## config.mk

```make
export PLATFORM = ihp-sg13g2
export DESIGN_NAME = serial_sub
export DESIGN_NICKNAME = d
export VERILOG_FILES = /design/src/rtl/serial_sub_pkg.sv /design/src/rtl/serial_sub_full_sub.sv /design/src/rtl/serial_sub.sv
export SDC_FILE = /design/constraint.sdc
export NUM_CORES = 1
export LEC_CHECK = 0
export ABC_AREA = 0
export BUFFER_PORTS_ARGS = -buffer_cell sg13g2_buf_2
export CORE_MARGIN = 17
export CORE_UTILIZATION = 54
export CTS_CLUSTER_SIZE = 6
export DETAILED_ROUTE_END_ITERATION = 10
export PLACE_DENSITY = 0.8
export SYNTH_ARGS = -nofsm -noshare
export SYNTH_HDL_FRONTEND = slang
export SYNTH_SLANG_ARGS = --single-unit
```

## constraint.sdc

```tcl
create_clock -name clk -period 0.9 [get_ports clk]
set_input_delay 0.045 -clock clk [delete_from_list [all_inputs] [get_ports clk]]
set_output_delay 0.045 -clock clk [all_outputs]
set_load 0.01 [all_outputs]
```

## src/rtl/serial_sub_pkg.sv

```systemverilog
// -----------------------------------------------------------------------------
// serial_sub_pkg
// Shared definitions for the bit-serial subtractor: FSM state encoding and the
// default operand width.
// -----------------------------------------------------------------------------
package serial_sub_pkg;

    localparam int DEFAULT_WIDTH = 8;

    typedef enum logic [1:0] {
        IDLE  = 2'd0,
        SHIFT = 2'd1,
        DONE  = 2'd2
    } state_t;

endpackage : serial_sub_pkg

```

## src/rtl/serial_sub_full_sub.sv

```systemverilog
// -----------------------------------------------------------------------------
// half_sub / full_sub
// Combinational subtractor cells. full_sub is built from two half subtractors
// and an OR on their borrows, mirroring the full-adder-from-half-adders cell.
//
// half_sub ports:
//   x, y  in   operand bits (computes x - y)
//   d     out  difference bit  (x ^ y)
//   bo    out  borrow-out bit  (~x & y)
// full_sub ports:
//   x, y  in   operand bits (computes x - y - bin)
//   bin   in   borrow-in
//   d     out  difference bit
//   bout  out  borrow-out
// -----------------------------------------------------------------------------
module half_sub (
    input  logic x,
    input  logic y,
    output logic d,
    output logic bo
);
    assign d  = x ^ y;
    assign bo = ~x & y;
endmodule : half_sub

module full_sub (
    input  logic x,
    input  logic y,
    input  logic bin,
    output logic d,
    output logic bout
);
    logic d0;
    logic bo0;
    logic bo1;

    half_sub u_hs0 (
        .x  (x),
        .y  (y),
        .d  (d0),
        .bo (bo0)
    );

    // Second stage subtracts the incoming borrow from the partial difference;
    // its borrow equals ~(x^y) & bin.
    half_sub u_hs1 (
        .x  (d0),
        .y  (bin),
        .d  (d),
        .bo (bo1)
    );

    assign bout = bo0 | bo1;
endmodule : full_sub

```

## src/rtl/serial_sub.sv

```systemverilog
// -----------------------------------------------------------------------------
// serial_sub
// Bit-serial subtractor computing a - b - bin over WIDTH cycles, LSB first,
// with a single registered borrow and a start/done handshake.
//
// Ports:
//   clk    in   rising-edge clock
//   rst_n  in   asynchronous active-low reset
//   start  in   load request, honoured only in IDLE or DONE
//   a      in   minuend, latched on accepted start
//   b      in   subtrahend, latched on accepted start
//   bin    in   borrow-in, latched on accepted start
//   busy   out  high while bits are being produced
//   done   out  one-cycle pulse once diff/bout are final
//   diff   out  (a - b - bin) mod 2^WIDTH; partial while busy
//   bout   out  unsigned borrow-out (a < b + bin)
// -----------------------------------------------------------------------------
module serial_sub
    import serial_sub_pkg::*;
#(
    parameter int WIDTH = DEFAULT_WIDTH
) (
    input  logic             clk,
    input  logic             rst_n,
    input  logic             start,
    input  logic [WIDTH-1:0] a,
    input  logic [WIDTH-1:0] b,
    input  logic             bin,
    output logic             busy,
    output logic             done,
    output logic [WIDTH-1:0] diff,
    output logic             bout
);

    localparam int               CNT_W    = $clog2(WIDTH);
    localparam logic [CNT_W-1:0] CNT_LAST = CNT_W'(WIDTH - 1);

    state_t             state_q, state_d;
    logic [WIDTH-1:0]   a_q, a_d;
    logic [WIDTH-1:0]   b_q, b_d;
    logic [WIDTH-1:0]   diff_q, diff_d;
    logic [CNT_W-1:0]   cnt_q, cnt_d;
    logic               br_q, br_d;
    logic               bout_q, bout_d;

    logic               fs_d;
    logic               fs_bout;

    full_sub u_full_sub (
        .x    (a_q[0]),
        .y    (b_q[0]),
        .bin  (br_q),
        .d    (fs_d),
        .bout (fs_bout)
    );

    always_ff @(posedge clk or negedge rst_n) begin
        if (!rst_n) begin
            state_q <= IDLE;
            a_q     <= '0;
            b_q     <= '0;
            diff_q  <= '0;
            cnt_q   <= '0;
            br_q    <= 1'b0;
            bout_q  <= 1'b0;
        end else begin
            state_q <= state_d;
            a_q     <= a_d;
            b_q     <= b_d;
            diff_q  <= diff_d;
            cnt_q   <= cnt_d;
            br_q    <= br_d;
            bout_q  <= bout_d;
        end
    end

    always_comb begin
        state_d = state_q;
        a_d     = a_q;
        b_d     = b_q;
        diff_d  = diff_q;
        cnt_d   = cnt_q;
        br_d    = br_q;
        bout_d  = bout_q;

        case (state_q)
            IDLE, DONE: begin
                if (start) begin
                    a_d     = a;
                    b_d     = b;
                    br_d    = bin;
                    cnt_d   = '0;
                    state_d = SHIFT;
                end else if (state_q == DONE) begin
                    state_d = IDLE;
                end
            end

            SHIFT: begin
                // After WIDTH shifts the first-produced (LSB) bit has reached
                // diff[0], so the result needs no reordering.
                diff_d = {fs_d, diff_q[WIDTH-1:1]};
                a_d    = a_q >> 1;
                b_d    = b_q >> 1;
                br_d   = fs_bout;
                if (cnt_q == CNT_LAST) begin
                    bout_d  = fs_bout;
                    state_d = DONE;
                end else begin
                    cnt_d = cnt_q + CNT_W'(1);
                end
            end

            default: begin
                state_d = IDLE;
            end
        endcase
    end

    assign busy = (state_q == SHIFT);
    assign done = (state_q == DONE);
    assign diff = diff_q;
    assign bout = bout_q;

endmodule : serial_sub
```

== Word level (Yosys, flattened, before mapping) ==
Index checks and enable logic that the tools add are counted.
W data, S select, Z words.
Operators by class
  shift operators: 0
  $mul: 0
  reductions and logical operators: 7
  equal/unequal tests: 7
  muxes and demuxes: 13
  $add $sub $neg: 1
  divide/modulo/power cells: 0
  bitwise gates (word level): 7
  $lt $le $gt $ge: 0
Operators with widths (count)
  $pmux W8 S2: 2
  $mux W8: 2
  $mux W2: 3
  $mux W3: 2
  $pmux W3 S2: 1
  $reduce_and A2 Y1: 3
  $ne A2 B2 Y1 const B: 2
  $pmux W2 S2: 1
  $add A3 B1 Y3 const B: 1
  $eq A3 B3 Y1 const B: 1
  $ne A3 B3 Y1 const B: 1
  $reduce_and A3 Y1: 1
  $and A1 B1 Y1: 2
  $eq A2 B1 Y1 const B: 1
  $eq A2 B2 Y1 const B: 1
  $logic_not A2 Y1: 1
  $ne A2 B1 Y1 const B: 1
  $not A1 Y1: 2
  $pmux W1 S2: 1
  $reduce_bool A2 Y1: 1
  $reduce_or A2 Y1: 1
  $xor A1 B1 Y1: 2
  $mux W1: 1
  $or A1 B1 Y1: 1
Word-level totals
  bits in registers: 31
  memories: 0
  bits in latches: 0
  output and inout port bits: 11
  memory bits (writable): 0
  memory bits (read-only): 0
  bits of input ports: 20

== Logic depth before layout (Yosys ltp) ==
Gate-level depths: netlist (run 1).
  depth after elaboration: 5
  mapped depth: 6

== By module ==
Synthesis (run 1) repeated with hierarchy kept, for this count alone.
Unflattened totals
  cell total of the unflattened synthesis: 106
  area, all modules: 2596.4 µm²
Modules (own cells, without submodules)
  serial_sub: times used 1, cells each 101, seq. area each 1518.7 µm², area each 2540.2 µm²
  half_sub: times used 2, cells each 2, seq. area each 0.0 µm², area each 23.6 µm²
  full_sub: times used 1, cells each 1, seq. area each 0.0 µm², area each 9.1 µm²

== Worst setup path after synthesis (run 1) ==
Ideal clock, no wire load.
  kind: flip-flop to flip-flop
  start: register state_q[0]
  end: register cnt_q[2]
  setup time: 126 ps
  path slack: 156 ps
  clock period less this slack: 744 ps
  required time: 774 ps
  cell stages (with the launch flop): 7
  buffers on the path: 2
  data arrival time: 617 ps
  cell sequence: dfrbpq_1 -> nand2b_1 -> buf_4 -> inv_4 -> buf_8 -> nand4_1 -> o21ai_1
On the way
  word-level cells in the longest chain between the ends: 4
  elaborated cells on any way between the ends: 9
  those cells by class: eq/ne (4); mux (1); reduce/logical (4)
RTL lines
  from (decl): line serial_sub.sv:38  | state_t state_q, state_d;
  from (signal assigned): line serial_sub.sv:67  | state_q <= state_d;
  $eq A2 B2 Y1 / $logic_not A2 Y1 (equally long branches): line serial_sub.sv:86  | case (state_q)
  $reduce_or A2 Y1: line serial_sub.sv:86
  $ne A2 B2 Y1 (no source line) / $reduce_bool A2 Y1 (equally long branches)
  $reduce_and A3 Y1 (no source line)
  to (signal assigned): line serial_sub.sv:71  | cnt_q <= cnt_d;
  to (decl): line serial_sub.sv:42  | logic [CNT_W-1:0] cnt_q, cnt_d;
Several ways; a longest one is shown, not always the timed one.
A chain may end at the register's enable or synchronous reset.

== Final worst setup path (run 1) ==
  start: register state_q[1]
  end: register br_q
On the way
  word-level cells in the longest chain between the ends: 4
  elaborated cells on any way between the ends: 8
  those cells by class: eq/ne (3); mux (1); reduce/logical (4)
RTL lines
  $eq A2 B2 Y1 / $logic_not A2 Y1 (equally long branches): line serial_sub.sv:86
  $reduce_or A2 Y1: line serial_sub.sv:86
  $ne A2 B2 Y1 (no source line) / $reduce_bool A2 Y1 (equally long branches)
  $reduce_and A2 Y1 (no source line)
  to (signal assigned): line serial_sub.sv:72  | br_q <= br_d;
  to (decl): line serial_sub.sv:43  | logic br_q, br_d;
Several ways; a longest one is shown, not always the timed one.

==> impl_metrics.py, run 1 <==
metrics = {
    "cts": {
        "cts_tree": "done",
        "cts_max_path_buffers": 2,
        "cts.clk_slew.worst_paths_ns": 0.04,
        "cts_root_buf": "buf_4",
        "cts_max_level": 3,
        "cts_sinks": 31,
        "cts_made_buffers": 9,
        "cts_hold_repair.buffers": 0,
        "clk_latency_ns": 0.22,
    },
    "pwr": {
        "p_seq_frac": 0.562,
        "switching_share": 0.260,
        "irDropWorstVdd_uv": 12000,
        "power_frac_clock": 0.131,
        "intPower_mw": 3.86,
        "p_leak_nw": 121,
        "power_frac_comb": 0.306,
        "power.switching_mw": 1.36,
        "cellPowerDensity_nw_per_um2": 1690,
    },
    "drt": {
        "drc_errors": 0,
        "wl_metal3_um": 1880,
        "vias": 1126,
        "vias_per_cell": 5.83,
        "drtIter0Drc": 39,
        "wl_per_cell_um": 24.1,
        "drt_first_pass_iters": 4,
        "metal2_length_um": 2670,
        "dr_wl_metal4_um": 112,
        "antenna_left": 0,
        "wl_um": 4660,
    },
    "final_layout": {
        "fillCellCount": 246,
        "syn2layout_area_growth_pct": 16.8,
        "antenna_cells": 0,
        "multiInputGateArea_sq_um": 911,
        "final_cell_area_sq_um": 3100,
        "nets": 214,
        "seq_area_sq_um": 1520,
        "drive_gt1_frac": 0.264,
    },
    "logic_synthesis": {
        "synth_top_area_frac": 0.573,
        "ys_types": 23,
        "ys_seq_area_frac": 0.573,
        "syn_area_per_cell_sq_um": 19.2,
        "yosys_warnings": 1,
        "netlist_area_sq_um": 2650,
        "synth_seq_cells": 31,
        "synth_cells": 138,
        "synthTopCellsByArea": "dfrbpq_1 (57%), o21ai_1 (7.5%), a21oi_1 (5.1%)",
        "yosysMostFrequentCell": "dfrbpq_1",
        "synth_ff_type": "dfrbpq_1",
        "synth_common_cells": "dfrbpq_1 (31), o21ai_1 (22), nand2_1 (17)",
        "synthesis.nets": 158,
        "yosys.area.top_type": "dfrbpq_1",
    },
    "placed_design": {
        "dp_hpwl_um": 3500,
        "placed_area_sq_um": 2870,
        "place_congestion": 0.481,
        "pre_cts_ws_ns": -0.00470,
        "io_buffers": 30,
    },
    "sta": {
        "worst_pin_slew_ns": 0.231,
        "timing.slew.headroom": 0.908,
        "rsz0062_at_grt": "yes",
        "final_hold_viol_count": 0,
        "whs_ns": 0.0211,
        "fin_ws_ns": 0.0419,
        "max_freq_ghz": 1.17,
        "fin_skew_ns": 0.00498,
        "layout_min_cycle_time_ns": 0.858,
        "setup-violations-final": 0,
        "drv_fanout": 0,
        "post-route-period-util": 0.953,
        "slew_viol_final": 0,
    },
    "critical_path": {
        "cp.arrival_ns": 0.94,
        "end_kind": "register",
        "slowest_stage": "dfrbpq_1",
        "crit_chain": "nand2b_2 > inv_4 > buf_1 > nor2_1 > a22oi_1 > o21ai_1",
        "path_class": "register to register",
        "cp_slowest_stage_delay_ns": 0.18,
        "crit_required_ns": 0.98,
        "cp-start-kind": "register",
        "crit_fanout": 4,
    },
    "die": {
        "dieWidth_um": 104,
        "design.core.area_sq_um": 4740,
        "rows": 18,
        "n_tap_cell": 0,
        "die_area_sq_um": 10800,
        "die_h_um": 104,
        "start_util": 0.559,
        "pin_count": 31,
    },
    "global_route": {
        "grt_pass1_vias": 1150,
        "antenna_found_initial": 0,
        "grt_max_degree": 9,
        "grt_pass1_wl_um": 7520,
        "grt_util_all_layers": 0.0646,
        "gr-total-overflow": 0,
    },
    "hold_path": {
        "min_path_type": "input port to register",
    },
    "run": {
        "max_cap_viol_count": 0,
    },
    "outcome": {
        "status": "finished, final reports clean",
    },
}
power groups by stage:
stage / clock network (mW) / registers (mW) / logic (mW)
2_1_floorplan: 0 / 2.93 / 1.14
3_5_place_dp: 0 / 2.96 / 1.41
5_1_grt: 0.751 / 3.00 / 1.77
3_3_place_gp: 0 / 2.93 / 1.34
4_1_cts: 0.700 / 2.94 / 1.50
6_report: 0.686 / 2.93 / 1.60
worst max-delay path, delay by kind of cell, from the launching register on:
family                 cells  cell delay (ns)
AOI/OAI and AO/OA          2             0.15
buffers and inverters      2             0.14
DFF                        1             0.18
and+or+nand+nor            2             0.26
repair_timing:
| item | 4_1_cts | 5_1_grt |
|---|---|---|
| setup buffers | 2 | 4 |
| gates resized for setup | 6 | 5 |
| setup endpoints to repair | 6 | 21 |
| pin swaps | 0 | 1 |
layout make-up:
type,instances,area share
Clock buffer,9,0.0422
Timing Repair Buffer,54,0.160
Clock inverter,1,0.00176
Sequential cell,31,0.491
Inverter,5,0.0106
Multi-Input combinational cell,93,0.294
final timing paths:
path / startpoint / to / slack (ns) / cells after the start
worst max-delay path: state_q[1] / br_q / 0.04 / 6
worst min-delay path: a[7] / a_q[7] / 0.02 / 3
worst max register to register: state_q[1] / br_q / 0.04 / 6
worst min register to register: a_q[1] / a_q[0] / 0.28 / 2
max in group asynchronous: rst_n / a_q[1] / 0.56 / 2
min in group asynchronous: rst_n / a_q[7] / 0.04 / 1
per-layer routing:
layer,vias up,part of all wire,global-route usage
Metal3,23,0.40,0.0937
Metal1,604,-,-
Metal2,499,0.57,0.176
Metal5,-,0,0
Metal4,0,0.024,0
cell usage in the layout (no fill, tap or decap), types with 2 or more instances in the layout:
master	netlist	routed
xnor2_1	2	2
a22oi_1	3	3
buf_4	3	10
buf_1	0	16
a21oi_1	15	15
dfrbpq_1	31	30
and2_1	15	15
mux2_1	7	7
inv_1	4	5
buf_8	4	2
nor2_1	3	3
buf_2	1	35
nand2_1	17	17
o21ai_1	22	22
logic make-up (layout without fill, tap and decap cells):
logic type	count (synthesis)	count (layout)	synth area share
AOI/OAI and AO/OA	41	41	0.144
buffers and inverters	14	69	0.0849
DFF	31	31	0.573
xor gates and xnor gates	3	3	0.0164
and+or+nand+nor	42	42	0.134
muxes	7	7	0.0479
stage by stage:
stage | cells | util | TNS, ns | total power [mW]
floorplan | 138 | - | 0 | 4.06
global placement | 178 | 0.607 | 0 | 4.27
detailed placement | 178 | 0.607 | -0.00470 | 4.37
CTS | 190 | 0.643 | 0 | 5.14
global route | 193 | 0.654 | -0.0399 | 5.52
finish | 193 | 0.654 | 0 | 5.22
state kept, by name, indices dropped and copies added (netlist names):
register and flops:
a_q 8, b_q 8, bout 1, br_q 1, cnt_q 3, diff 8
state_q 2
(Power assumes the default switching activity.)
==> run 2, diff against run 1 <==
Settings changed: CORE_UTILIZATION 54 to 50, PLACE_DENSITY 0.8 to 0.75.
==> run 2 against run 1 <==
Count of clock-buffer cells in the layout unchanged. Global-route usage decreased by 0.32 points. Critical path depth shrank 2. Routed wire length down 0.19%. Non-clock buffer count shrank 1. Sequential cell count did not move. Sequential share of layout area is 0.68 points lower. First-iteration DRC count grew 62%. Final cell count is 0.52% lower.
==> impl_metrics.py, run 2 (same netlist as run 1, synthesis figures left out) <==
metrics = {
    "critical_path": {
        "cp-start-kind": "register",
        "path_class": "register to register",
        "r2r_start": "state_q[1]",
        "worstSetupStartpoint": "state_q[1]",
        "r2r_cells": 4,
        "crit_fanout": 7,
        "end_kind": "register",
        "crit_required_ns": 0.99,
        "cp.arrival_ns": 0.95,
    },
    "cts": {
        "cts.clk_slew.worst_paths_ns": 0.04,
        "cts_made_buffers": 9,
        "cts_root_buf": "buf_4",
        "cts_max_path_buffers": 2,
        "clk_latency_ns": 0.21,
        "cts_tree": "done",
        "cts_hold_repair.buffers": 0,
        "cts_max_level": 3,
        "cts_sinks": 31,
    },
    "placed_design": {
        "place_congestion": 0.479,
        "io_buffers": 30,
        "dp_hpwl_um": 3420,
        "dp_cells": 177,
    },
    "drt": {
        "antenna_left": 0,
        "wl_um": 4650,
        "wl_per_cell_um": 24.2,
        "drtIter0Drc": 63,
        "drc_errors": 0,
        "drt_first_pass_iters": 4,
        "vias_per_cell": 5.81,
        "vias": 1116,
    },
    "global_route": {
        "gr-total-overflow": 0,
        "grt_pass1_vias": 1189,
        "grt_util_all_layers": 0.0614,
        "grt_max_degree": 9,
        "antenna_found_initial": 0,
        "grt_pass1_wl_um": 7520,
    },
    "die": {
        "start_util": 0.537,
        "design.core.area_sq_um": 4930,
        "die_h_um": 107,
        "pin_count": 31,
        "dieWidth_um": 107,
        "n_tap_cell": 0,
        "die_area_sq_um": 11400,
        "rows": 18,
    },
    "final_layout": {
        "nets": 213,
        "multiInputGateArea_sq_um": 920,
        "fillCellCount": 242,
        "syn2layout_area_growth_pct": 18.5,
        "final_common_cell": "buf_2",
        "layout_common_cells": "buf_2 (37), dfrbpq_1 (30), o21ai_1 (22)",
        "seq_area_sq_um": 1520,
        "drive_gt1_frac": 0.292,
        "antenna_cells": 0,
        "instances_no_fill": 192,
    },
    "sta": {
        "fin_tns_setup_ns": 0,
        "max_freq_ghz": 1.16,
        "fin_skew_ns": 0.00424,
        "setup-violations-final": 0,
        "layout_min_cycle_time_ns": 0.859,
        "post-route-period-util": 0.955,
        "timing.slew.headroom": 0.904,
        "drv_fanout": 0,
        "worst_pin_slew_ns": 0.240,
        "slew_viol_final": 0,
        "final_hold_viol_count": 0,
        "rsz0062_at_grt": "yes",
    },
    "pwr": {
        "cellPowerDensity_nw_per_um2": 1690,
        "p_leak_nw": 133,
        "irDropWorstVdd_uv": 17000,
    },
    "run": {
        "max_cap_viol_count": 0,
    },
    "hold_path": {
        "min_path_type": "input port to register",
        "hold_depth": 3,
        "worstHoldStart": "a[7]",
    },
    "outcome": {
        "status": "finished, final reports clean",
    },
}
==> run 2: cell type report <==
class	instances	share of cell area
clock buffer	9	0.0416
inverter	5	0.0104
sequential	31	0.484
multi-input combinational	93	0.293
timing repair buffer	53	0.169
clock inverter	1	0.00173
==> run 2: layer usage <==
metal   share of wire  up-vias  GRT usage  wire length (um)
Metal2           0.55      504      0.161              2560
Metal3           0.43       18     0.0925              1980
Metal1              -      594          -                 -
Metal5              0        -          0                 0
Metal4          0.024        0          0               111
==> run 2: repair_timing <==
item	CTS	global route
gates resized for setup	1	4
endpoints found under the setup margin	1	20
setup buffers	1	4
==> run 2: critical path: stages, from the launching register on <==
cell      delay [ns]
dfrbpq_1        0.18
nand2b_2        0.10
buf_2           0.12
buf_1           0.14
mux2_1          0.19
==> run 2: worst paths after layout <==
kind                           end  slack, ns
setup / recovery           diff[6]       0.04
hold / removal              a_q[7]       0.02
setup reg to reg           diff[6]       0.04
hold reg to reg             a_q[3]       0.28
max in group asynchronous   b_q[3]       0.52
min in group asynchronous     bout       0.07
==> run 2: per-stage QoR <==
step | utilization | hold WS, ns | setup slack, ns | cell area [sq um] | total power, mW
3_5_place_dp | 0.597 | 0.244 | 0.0236 | 2950 | 4.55
3_3_place_gp | 0.597 | 0.240 | 0.0584 | 2950 | 4.45
4_1_cts | 0.627 | 0.0161 | 0.0170 | 3090 | 5.28
5_1_grt | 0.636 | 0.0182 | -0.0159 | 3140 | 5.60
2_1_floorplan | - | 0.142 | 0.156 | 2650 | 4.06
6_report | 0.636 | 0.0236 | 0.0405 | 3140 | 5.30
==> run 2: where the power goes <==
group	internal [mW]	switching, mW
clock network	0.368	0.325
logic	0.876	0.788
registers	2.68	0.258
